### src/rtl/program_loader_pkg.sv
// Shared types and constants for the boot-time program loader.
// Optional checksum byte is enabled by defining PROGRAM_LOADER_CHECKSUM_EN.
package program_loader_pkg;

   localparam logic [15:0] LOAD_BASE      = 16'h0000;
   localparam logic [15:0] MAX_WORDS      = 16'd256;
   localparam logic        CPU_RESET_INIT = 1'b1;

   typedef enum logic [3:0] {
      IDLE,
      HDR_HI,
      HDR_LO,
      DAT_HI,
      DAT_LO,
      WRITE,
      CHK,
      DONE,
      ERR
   } state_t;

   // States in which a stream byte may be taken.
   function automatic logic accepting(state_t s);
      return (s == HDR_HI) || (s == HDR_LO) || (s == DAT_HI) ||
             (s == DAT_LO) || (s == CHK);
   endfunction

endpackage

### src/rtl/program_loader_if.sv
// Byte-stream input and memory write bus of the program loader.
// master = loader side, slave = stream source / memory side.
interface program_loader_if;
   logic        in_valid;
   logic [7:0]  in_data;
   logic        in_ready;
   logic [15:0] mem_addr;
   logic [15:0] mem_wd;
   logic        mem_we;

   modport master (
      input  in_valid, in_data,
      output in_ready, mem_addr, mem_wd, mem_we
   );

   modport slave (
      output in_valid, in_data,
      input  in_ready, mem_addr, mem_wd, mem_we
   );
endinterface

### src/rtl/loader_word_packer.sv
// Packs accepted bytes (high byte first) into 16-bit words; with
// PROGRAM_LOADER_CHECKSUM_EN it also keeps the running XOR of payload bytes.
module loader_word_packer (
   input  logic        clk,
   input  logic        reset,
   input  logic        clear,
   input  logic        load_hi,
   input  logic [7:0]  data,
   output logic [7:0]  hi_byte,
   output logic [15:0] word
`ifdef PROGRAM_LOADER_CHECKSUM_EN
   ,
   input  logic        xor_en,
   output logic [7:0]  xor_sum
`endif
);

   logic [7:0] hi_reg;

   always_ff @(posedge clk) begin
      if (reset || clear) begin
         hi_reg <= 8'h00;
      end else if (load_hi) begin
         hi_reg <= data;
      end
   end

   // The low byte is taken straight from the bus so the word is ready on the accepting edge.
   assign hi_byte = hi_reg;
   assign word    = {hi_reg, data};

`ifdef PROGRAM_LOADER_CHECKSUM_EN
   logic [7:0] xor_reg;

   always_ff @(posedge clk) begin
      if (reset || clear) begin
         xor_reg <= 8'h00;
      end else if (xor_en) begin
         xor_reg <= xor_reg ^ data;
      end
   end

   assign xor_sum = xor_reg;
`endif

endmodule

### src/rtl/program_loader.sv
// Boot loader: header count + N big-endian words from a byte stream into memory,
// holding the CPU in reset meanwhile. Optional trailing checksum: PROGRAM_LOADER_CHECKSUM_EN.
module program_loader
   import program_loader_pkg::*;
(
   input  logic             clk,
   input  logic             reset,
   input  logic             start,
   program_loader_if.master bus,
   output logic             cpu_reset,
   output logic             busy,
   output logic             done,
   output logic             err
);

`ifdef PROGRAM_LOADER_CHECKSUM_EN
   localparam state_t FINAL_STATE = CHK;
`else
   localparam state_t FINAL_STATE = DONE;
`endif

   state_t      state_reg, state_next;
   logic [15:0] count_reg;
   logic [15:0] idx_reg;
   logic [15:0] mem_addr_reg;
   logic [15:0] mem_wd_reg;
   logic        accept;
   logic        restart;
   logic [7:0]  hi_byte;
   logic [15:0] word;
   logic [15:0] hdr_count;
`ifdef PROGRAM_LOADER_CHECKSUM_EN
   logic [7:0]  xor_sum;
`endif

   assign accept  = bus.in_valid && bus.in_ready;
   assign restart = start && ((state_reg == IDLE) || (state_reg == DONE) || (state_reg == ERR));
   // In HDR_LO the packer's high register still holds the count high byte.
   assign hdr_count = word;

   loader_word_packer u_packer (
      .clk     (clk),
      .reset   (reset),
      .clear   (restart),
      .load_hi (accept && ((state_reg == HDR_HI) || (state_reg == DAT_HI))),
      .data    (bus.in_data),
      .hi_byte (hi_byte),
      .word    (word)
`ifdef PROGRAM_LOADER_CHECKSUM_EN
      ,
      .xor_en  (accept && ((state_reg == DAT_HI) || (state_reg == DAT_LO))),
      .xor_sum (xor_sum)
`endif
   );

   always_comb begin
      state_next = state_reg;
      case (state_reg)
         IDLE:   if (start) state_next = HDR_HI;
         HDR_HI: if (accept) state_next = HDR_LO;
         HDR_LO: begin
            if (accept) begin
               if (hdr_count == 16'd0)           state_next = FINAL_STATE;
               else if (hdr_count > MAX_WORDS)   state_next = ERR;
               else                              state_next = DAT_HI;
            end
         end
         DAT_HI: if (accept) state_next = DAT_LO;
         DAT_LO: if (accept) state_next = WRITE;
         WRITE: begin
            if (idx_reg + 16'd1 == count_reg) state_next = FINAL_STATE;
            else                              state_next = DAT_HI;
         end
`ifdef PROGRAM_LOADER_CHECKSUM_EN
         CHK: if (accept) state_next = (bus.in_data == xor_sum) ? DONE : ERR;
`endif
         DONE:   if (start) state_next = HDR_HI;
         ERR:    if (start) state_next = HDR_HI;
         default: state_next = IDLE;
      endcase
   end

   always_ff @(posedge clk) begin
      if (reset) begin
         state_reg    <= IDLE;
         count_reg    <= 16'd0;
         idx_reg      <= 16'd0;
         mem_addr_reg <= LOAD_BASE;
         mem_wd_reg   <= 16'h0000;
      end else begin
         state_reg <= state_next;
         if (restart) begin
            idx_reg <= 16'd0;
         end else if (state_reg == WRITE) begin
            idx_reg <= idx_reg + 16'd1;
         end
         if (accept && (state_reg == HDR_LO)) begin
            count_reg <= hdr_count;
         end
         // Address and data are captured with the low byte so they are stable through WRITE.
         if (accept && (state_reg == DAT_LO)) begin
            mem_addr_reg <= LOAD_BASE + idx_reg;
            mem_wd_reg   <= word;
         end
      end
   end

   assign bus.in_ready = accepting(state_reg);
   assign bus.mem_we   = (state_reg == WRITE);
   assign bus.mem_addr = mem_addr_reg;
   assign bus.mem_wd   = mem_wd_reg;
   assign cpu_reset    = (state_reg == DONE) ? ~CPU_RESET_INIT : CPU_RESET_INIT;
   assign busy         = !((state_reg == IDLE) || (state_reg == DONE) || (state_reg == ERR));
   assign done         = (state_reg == DONE);
   assign err          = (state_reg == ERR);

endmodule

### src/flat_wrapper.sv
// flat-port wrapper written by rule: the top's interface ports become plain ports
module program_loader_flat import program_loader_pkg::*;
  (clk, reset, start, cpu_reset, busy, done, err, bus_in_valid, bus_in_data, bus_in_ready, bus_mem_addr, bus_mem_wd, bus_mem_we);
  program_loader_if bus_i ();
  input  logic clk;
  input  logic reset;
  input  logic start;
  output logic cpu_reset;
  output logic busy;
  output logic done;
  output logic err;
  input wire logic [$bits(bus_i.in_valid)-1:0] bus_in_valid;
  input wire logic [$bits(bus_i.in_data)-1:0] bus_in_data;
  output wire logic [$bits(bus_i.in_ready)-1:0] bus_in_ready;
  output wire logic [$bits(bus_i.mem_addr)-1:0] bus_mem_addr;
  output wire logic [$bits(bus_i.mem_wd)-1:0] bus_mem_wd;
  output wire logic [$bits(bus_i.mem_we)-1:0] bus_mem_we;
  assign bus_i.in_valid = bus_in_valid;
  assign bus_i.in_data = bus_in_data;
  assign bus_in_ready = bus_i.in_ready;
  assign bus_mem_addr = bus_i.mem_addr;
  assign bus_mem_wd = bus_i.mem_wd;
  assign bus_mem_we = bus_i.mem_we;
  program_loader u_core (.clk(clk), .reset(reset), .start(start), .bus(bus_i), .cpu_reset(cpu_reset), .busy(busy), .done(done), .err(err));
endmodule
### config.mk
export PLATFORM = asap7
export DESIGN_NAME = program_loader_flat
export DESIGN_NICKNAME = d
export VERILOG_FILES = /design/src/rtl/program_loader_pkg.sv /design/src/rtl/program_loader_if.sv /design/src/rtl/loader_word_packer.sv /design/src/rtl/program_loader.sv /design/src/flat_wrapper.sv
export SDC_FILE = /design/constraint.sdc
export NUM_CORES = 1
export LEC_CHECK = 0
export BUFFER_PORTS_ARGS = -buffer_cell BUFx3_ASAP7_75t_R
export CELL_PAD_IN_SITES_DETAIL_PLACEMENT = 1
export CELL_PAD_IN_SITES_GLOBAL_PLACEMENT = 2
export CORE_ASPECT_RATIO = 1.25
export CORE_UTILIZATION = 41
export CORNER = WC
export DETAILED_ROUTE_END_ITERATION = 8
export PLACE_DENSITY = 0.92
export SYNTH_ARGS = -nofsm -noshare
export SYNTH_HDL_FRONTEND = slang
export SYNTH_SLANG_ARGS = --single-unit
### constraint.sdc
# times in ps, capacitances in fF
create_clock -name clk -period 1600 [get_ports clk]
set_input_delay 320 -clock clk [delete_from_list [all_inputs] [get_ports clk]]
set_output_delay 320 -clock clk [all_outputs]
set_load 1 [all_outputs]
=== Word-level counts from Yosys, hierarchy flattened ===
Index checks and enable logic that the tools add are counted.

* Add/subtract/negate cells: 1
* Order comparisons: 1
* Equal/unequal tests: 14
* Multiplexer cells: 10
* Reduce and logical (&&, ||, !) cells: 19

{| class="wikitable"
|+ Operators with widths
! cell !! number
|-
| $mux 4 || 7
|-
| $pmux 4 s6 || 1
|-
| $add 16x1->16 const B || 1
|-
| $eq 16x16->1 || 1
|-
| $eq 4x3->1 const B || 4
|-
| $gt 16x9->1 const B || 1
|-
| $logic_not 16->1 || 1
|-
| $ne 2x1->1 const B || 5
|-
| $eq 4x2->1 const B || 2
|-
| $logic_or 1x1->1 || 8
|-
| $logic_and 1x1->1 || 5
|-
| $reduce_and 5->1 || 1
|-
| $eq 4x1->1 const B || 1
|-
| $eq 4x4->1 const B || 1
|-
| $logic_not 4->1 || 1
|-
| $mux 3 || 1
|-
| $reduce_or 3->1 || 1
|-
| $reduce_or 2->1 || 1
|-
| $logic_not 1->1 || 1
|-
| $mux 1 || 1
|}

* Register bits after elaboration: 76
* Input port bits: 12

=== Logic depth before layout (Yosys ltp) ===
Gate-level depths: netlist of the first run.

* Word-level depth: 8
* Mapped depth: 10
* Gate-level depth less buffers: 7

=== Hierarchy ===
A second synthesis of the first run with hierarchy kept.

* Cells, all modules: 510
* Area total of the unflattened synthesis: 61.688 sq um

{| class="wikitable"
|+ Modules (own cells, without submodules)
! module !! instances !! cells each !! area each (sq um)
|-
| program_loader || 1 || 452 || 55.156
|-
| loader_word_packer || 1 || 58 || 6.532
|}

=== Least setup slack after synthesis of the first run ===
OpenSTA, ideal clock, no wires.

* Kind: register to output
* Start point: register u_core.state_reg[2]
* End point: output bus_mem_we
* Arrival: 364.9 ps
* Required time: 1280.0 ps
* Path slack: 915.1 ps
* Cell stages (with the launch flop): 8
* Buffers on the path: 3
* Cell sequence: DFFHQNx1 > BUFx2 > INVx1 > NAND2x1 > OR3x1 > BUFx2 > BUFx2 > INVx1

* Longest elaborated chain between the ends: 1

{| class="wikitable"
|+ RTL lines
! element !! RTL line !! text
|-
| start: declaration || program_loader.sv:22 || <nowiki>state_t state_reg, state_next;</nowiki>
|-
| start signal: assignment || program_loader.sv:91 || <nowiki>state_reg <= state_next;</nowiki>
|-
| $eq 4x3->1 || program_loader.sv:109 || <nowiki>assign bus.mem_we = (state_reg == WRITE);</nowiki>
|-
| end: declaration || flat_wrapper.sv:17 || <nowiki>output wire logic [$bits(bus_i.mem_we)-1:0] bus_mem_we;</nowiki>
|}

Every way passes these cells.

=== Worst setup path in the final report of the first run ===
Same ends and word-level chain as after synthesis.

==> results.yml, run 1 <==
run_status:
  status: "completed"
detailed_routing:
  avgRoutedWirePerCell_um: 1.879
  drtPass1Iterations: 4
  vias_per_cell: 6.570
  m3WireLength_um: 538
  drc_errors: 0
  via_count: 3679
  wl_m2_um: 422
  ant_nets: 0
  drtIter0Drc: 139
  wl_m4_um: 65
  routed_wl_mm: 1.052
die:
  die_w_um: 12.81
  fp.dieH_um: 15.52
  io-pin-count: 50
  rows: 49
  start_util: 0.4215
  die_area_um2: 198.8
  coreArea_um2: 142.2
timing:
  hold_slack_ps: 113.8
  hold_violations: 0
  post-route-min-period_ps: 844.7
  rsz0062_at_grt: "no"
  slew_violations: 0
  fmax_mhz: 1184
  finalCritPeriodShare: 0.5279
  relSlewSlack: 0.1793
  skew_ps: 6.587
  fin_tns_setup_ps: 0
  final-setup-viol-count: 0
  worst_slew_pin_slew_ps: 262.6
critical_path:
  crit_buf_inv: 4
  crit_type: "register to primary output"
  crit_top_cell: "INVx1"
  crit_chain: "INVx1 -> NAND2x1 -> OR3x1 -> BUFx2 -> INVx1 -> BUFx3"
  cp_top_family: "buffers and inverters"
  max_stage_delay_ps: 121
  cp-end-kind: "primary output"
  r2r-start: "u_core.idx_reg[0]"
  crit_path_top_delay_cell: "DFFHQNx1"
  cp_data_required_time_ps: 1280
  rrSetupSlack_ps: 933
  critical_path.startpoint: "u_core.state_reg[2]"
  path_max_fanout: 19
  r2r-end: "u_core.state_reg[2]"
  crit_cells: 6
  startpoint_type: "register"
  rr_worst_depth: 7
  arrival_ps: 525
  endpoint: "bus_mem_we"
yosys:
  synth_seq_cells: 76
  synthAdderAreaFrac: 0
  synth_cell_types: 32
  syn_nets: 501
  synth-xor-area-share: 0.07226
  synth_comb_area_leader: "simple AND/OR/NAND/NOR gates"
  synthSimpleGateAreaFrac: 0.2251
  synth_compound_area_frac: 0.1706
  synth_seq_area_share: 0.3698
  ys_warn_count: 1
  syn_area_um2: 59.92
  avgSynthCellArea_um2: 0.1225
  synth_cells: 489
grt:
  grt_usage: 0.06478
  grt_pass1_wl_mm: 1.698
  grt_pass1_vias: 3607
  gr-total-overflow: 0
  grt_max_degree: 50
cts:
  htree_levels: 3
  cts-root-buf: "BUFx4"
  path_clk_slew_ps: 37
  insertion_delay_ps: 92
  numCtsBuffers: 9
  clock_path_buffers: 2
  cts_tree: "done"
  cts.sinks: 76
  ctsHoldBuffers: 0
  post_cts_resized: 0
  cts_post_setup_buffers_inserted: 0
layout:
  num_antenna_cells: 0
  stdcell_area_um2: 61.69
  areaGrowthSynthToFinish_pct: 2.944
  layout.cells.non_filler: 560
  fin_util: 0.4339
  drive_above_1_share: 0.4113
  final_nets: 469
place:
  place_inst: 544
  dp_hpwl_um: 773.3
  gp_congestion: 0.5547
  placed_area_um2: 60.07
  port_buffers: 49
hold_path:
  hp-class: "register to register"
flow_run:
  drv_cap: 0
pwr:
  vdd_drop_max_v: 0.0006279
  power_density_nw_per_um2: 2209
  total_leakage_power_nw: 849.8
[logic make-up after synthesis]
logic type             count (synthesis)
buffers and inverters                152
AND/OR/NAND/NOR                      147
flip-flops                            76
AO/OA/AOI/OAI                         87
XOR/XNOR                              27
[per-layer routing]
| layer | up-vias | track usage | part of all wire |
|---|---|---|---|
| M3 | 150 | 0.1375 | 0.51 |
| M7 | - | 0 | 0 |
| M6 | 0 | 0 | 0 |
| M1 | 1502 | - | - |
| M4 | 28 | 0.02167 | 0.062 |
| M5 | 0 | 0.01825 | 0.025 |
| M2 | 1999 | 0.1357 | 0.40 |
[Yosys cell counts]
library cell | number | area, um^2
DFFHQNx1 | 76 | 22.16
AND3x1 | 11 | 0.9623
OA211x2 | 61 | 7.115
AO221x1 | 1 | 0.1458
NAND3x1 | 1 | 0.1604
AO22x1 | 1 | 0.1312
AO32x1 | 2 | 0.2333
AO21x1 | 4 | 0.3499
OR5x2 | 1 | 0.1312
BUFx2 | 90 | 6.561
AND4x1 | 5 | 0.5103
OR5x1 | 4 | 0.4666
AOI21x1 | 2 | 0.2333
OAI22x1 | 1 | 0.1458
OA22x2 | 1 | 0.1458
AND5x1 | 1 | 0.1166
OR2x4 | 1 | 0.1166
BUFx3 | 1 | 0.08748
XNOR2x2 | 13 | 2.085
AND2x2 | 10 | 0.8748
BUFx6f | 4 | 0.5832
OR4x1 | 10 | 1.021
NOR2x1 | 7 | 0.6124
OR4x2 | 4 | 0.4666
OR2x2 | 10 | 0.8748
OAI21x1 | 6 | 0.6998
AOI221x1 | 2 | 0.4082
OA21x2 | 6 | 0.6124
XOR2x2 | 14 | 2.245
NAND2x1 | 63 | 5.511
OR3x1 | 19 | 1.662
INVx1 | 57 | 2.493
[power by group]
part	internal, mW	switching [mW]	leakage [nW]
clock	0.0114	0.0162	26.3
sequential	0.0568	0.00594	195
combinational	0.0249	0.0201	628
total	0.0931	0.0423	850
[worst reg2reg max path, stage by stage, from the launching register on]
cell and delay, ps:
DFFHQNx1 139, OR4x2 110, OR3x1 85, OR3x1 83, OR4x1 65, OA211x2 54
OR5x1 81, AOI221x1 28
[stage by stage]
stage	setup slack [ps]	total power [mW]
6_report	755.3	0.1363
5_1_grt	733.1	0.1409
4_1_cts	757.4	0.1370
3_5_place_dp	831.4	0.1107
3_3_place_gp	837.4	0.1100
2_1_floorplan	915.1	0.1063
[placed cells by master (no fill, tap or decap), drive strengths merged, types with 2 or more instances in the layout]
cell,Yosys,routed
AND2,10,10
AND3,11,11
AND4,5,5
AO21,4,4
AO32,2,2
AOI21,2,2
AOI221,2,2
BUF,95,64
DFFHQN,76,76
INV,57,61
NAND2,63,63
NOR2,7,7
OA21,6,6
OA211,61,61
OAI21,6,6
OR2,11,11
OR3,19,19
OR4,14,14
OR5,5,5
XNOR2,13,13
XOR2,14,14
[cell type report]
class / instances / area [um^2]
Fill cell: 912 / 80.48
Multi-Input combinational cell: 261 / 28.04
Sequential cell: 76 / 22.16
Timing Repair Buffer: 52 / 4.505
Tap cell: 98 / 2.858
Inverter: 57 / 2.508
Clock buffer: 12 / 1.225
Clock inverter: 4 / 0.3937
[how the worst min path moves through the flow]
stage / from / to / cells after the start
2_1_floorplan: u_core.state_reg[1] / u_core.state_reg[1] / 1
3_3_place_gp: u_core.bus.mem_addr[11] / u_core.bus.mem_addr[11] / 2
3_5_place_dp: u_core.bus.mem_wd[10] / u_core.bus.mem_wd[10] / 2
4_1_cts: u_core.bus.mem_wd[10] / u_core.bus.mem_wd[10] / 2
5_1_grt: u_core.bus.mem_addr[3] / u_core.bus.mem_addr[3] / 2
6_report: u_core.bus.mem_addr[14] / u_core.bus.mem_addr[14] / 2
(Power assumes the default switching activity.)
==> inputs of run 2 (changes only) <==
--- a/config.mk
+++ b/config.mk
@@ -9,10 +9,10 @@
 export CELL_PAD_IN_SITES_DETAIL_PLACEMENT = 1
 export CELL_PAD_IN_SITES_GLOBAL_PLACEMENT = 2
 export CORE_ASPECT_RATIO = 1.25
-export CORE_UTILIZATION = 41
+export CORE_UTILIZATION = 35
 export CORNER = WC
 export DETAILED_ROUTE_END_ITERATION = 8
-export PLACE_DENSITY = 0.92
+export PLACE_DENSITY = 0.85
 export SYNTH_ARGS = -nofsm -noshare
 export SYNTH_HDL_FRONTEND = slang
 export SYNTH_SLANG_ARGS = --single-unit
==> constraint.sdc (replaced) <==
# times in ps, capacitances in fF
create_clock -name clk -period 735 [get_ports clk]
set_input_delay 147 -clock clk [delete_from_list [all_inputs] [get_ports clk]]
set_output_delay 147 -clock clk [all_outputs]
set_load 1 [all_outputs]
==> run 2 against run 1 <==
Sequential share of layout area shrank 0.58 points; setup slack got worse by 700 ps; combinational power is 120% higher; cell area rose by 1.6%; non-clock buffer count increased by 5; total power is 120% higher.
==> results.yml, run 2 (synthesized netlist as in run 1, its figures left out) <==
place:
  port_buffers: 49
  gp_congestion: 0.5473
  placed_area_um2: 60.75
  dp_hpwl_um: 802.5
timing:
  relSlewSlack: 0.3181
  skew_ps: 6.564
  fmax_mhz: 1474
  post-route-min-period_ps: 678.3
  rsz0062_at_grt: "no"
  final-setup-viol-count: 0
  worst_slew_pin_slew_ps: 218.2
  hold_violations: 0
  finalCritPeriodShare: 0.9229
  slew_violations: 0
  fin_tns_setup_ps: 0
cts:
  numCtsBuffers: 9
  cts_tree: "done"
  path_clk_slew_ps: 36
  cts-root-buf: "BUFx4"
  insertion_delay_ps: 93
  clock_path_buffers: 2
  ctsHoldBuffers: 0
  cts_post_setup_buffers_inserted: 0
  htree_levels: 3
  cts.sinks: 76
  post_cts_resized: 0
pwr:
  seqPwrFrac: 0.447
  power_frac_clock: 0.229
  pwr-share-comb: 0.324
  power_density_nw_per_um2: 4885
  total_leakage_power_nw: 871.0
  vdd_drop_max_v: 0.001001
  p_int_uw: 215.0
  netSwitchingFraction: 0.2951
  power.switching_uw: 90.38
detailed_routing:
  drtIter0Drc: 90
  via_count: 3654
  ant_nets: 0
  drc_errors: 0
  routed_wl_mm: 1.077
  vias_per_cell: 6.388
  drtPass1Iterations: 4
  avgRoutedWirePerCell_um: 1.883
critical_path:
  startpoint_type: "register"
  cp_data_required_time_ps: 588
  cp-end-kind: "primary output"
  rrSetupSlack_ps: 99
  crit_type: "register to primary output"
  path_max_fanout: 16
  r2r-end: "u_core.state_reg[2]"
  arrival_ps: 531
  r2r-start: "u_core.idx_reg[2]"
  rr_worst_depth: 7
grt:
  grtUsagem2: 0.1314
  grt_usage: 0.05960
  gr-total-overflow: 0
  grt_pass1_wl_mm: 1.779
  grt_use_m3: 0.1217
  m4_usage: 0.01891
  grt_pass1_vias: 3577
  grt_busiest_layer: "M2"
  grt_max_degree: 49
die:
  fp.dieH_um: 16.63
  rows: 53
  coreArea_um2: 166.9
  io-pin-count: 50
  start_util: 0.3590
  die_area_um2: 227.9
  die_w_um: 13.70
layout:
  final_cell_mix: "DFFHQNx1, NAND2x1, OA211x2, INVx1, BUFx3"
  num-fill-cells: 993
  final_nets: 474
  num_antenna_cells: 0
  final_common_cell: "DFFHQNx1"
  stdcell_area_um2: 62.69
  areaGrowthSynthToFinish_pct: 4.623
  drive_above_1_share: 0.4163
hold_path:
  hold_depth: 2
  holdPathEnd: "u_core.state_reg[3]"
  hp-class: "primary input to register"
  hold_path_startpoint: "reset"
flow_run:
  drv_cap: 0
run_status:
  status: "completed"
==> run 2: metal layers <==
layer  share of wire  wire length, um
M7                 0                0
M6                 0                0
M5             0.026               28
M4             0.053               57
M3              0.50              543
M2              0.42              447
==> run 2: how the worst max path moves through the flow <==
stage,slack [ps],startpoint,cells past startpoint,end
CTS,56,u_core.state_reg[2],5,bus_mem_we
detailed placement,111,u_core.idx_reg[2],7,u_core.state_reg[2]
global placement,119,u_core.idx_reg[2],7,u_core.state_reg[2]
global route,26,u_core.state_reg[2],5,bus_mem_we
finish,57,u_core.state_reg[2],5,bus_mem_we
floorplan,144,u_core.idx_reg[2],10,u_core.state_reg[2]
==> run 2: critical path, cell delays in order (launching register included) <==
cell and delay (ps):
DFFHQNx1 117, INVx1 70, NAND2x1 59, OR3x1 115, INVx1 34, BUFx3 37
==> run 2: layout make-up <==
type / instances / area (um^2) / share of cell area
multi-input combinational: 261 / 28.04 / 0.4472
sequential: 76 / 22.16 / 0.3535
timing repair buffer: 57 / 4.957 / 0.07907
tap: 106 / 3.091 / 0.04930
inverter: 57 / 2.508 / 0.04000
clock buffer: 13 / 1.793 / 0.02860
clock inverter: 2 / 0.1458 / 0.002326
==> run 2: through the flow <==
| step | utilization | instances | total power [mW] | hold slack (ps) | worst slack, ps |
|---|---|---|---|---|---|
| after floorplan | - | 489 | 0.2303 | 110.3 | 144.3 |
| after global placement | 0.3640 | 557 | 0.2397 | 114.5 | 118.8 |
| after detailed placement | 0.3640 | 557 | 0.2410 | 114.5 | 110.9 |
| after CTS | 0.3756 | 572 | 0.3087 | 72.68 | 56.29 |
| after global routing | 0.3756 | 572 | 0.3174 | 67.83 | 26.50 |
| final | 0.3756 | 572 | 0.3063 | 74.79 | 56.66 |
==> run 2: power groups by stage <==
stage / logic [mW] / registers (mW) / clock network, mW
2_1_floorplan: 0.0936 / 0.137 / 0
3_3_place_gp: 0.0988 / 0.141 / 0
3_5_place_dp: 0.0999 / 0.141 / 0
4_1_cts: 0.100 / 0.137 / 0.0713
5_1_grt: 0.105 / 0.138 / 0.0742
6_report: 0.0993 / 0.137 / 0.0702
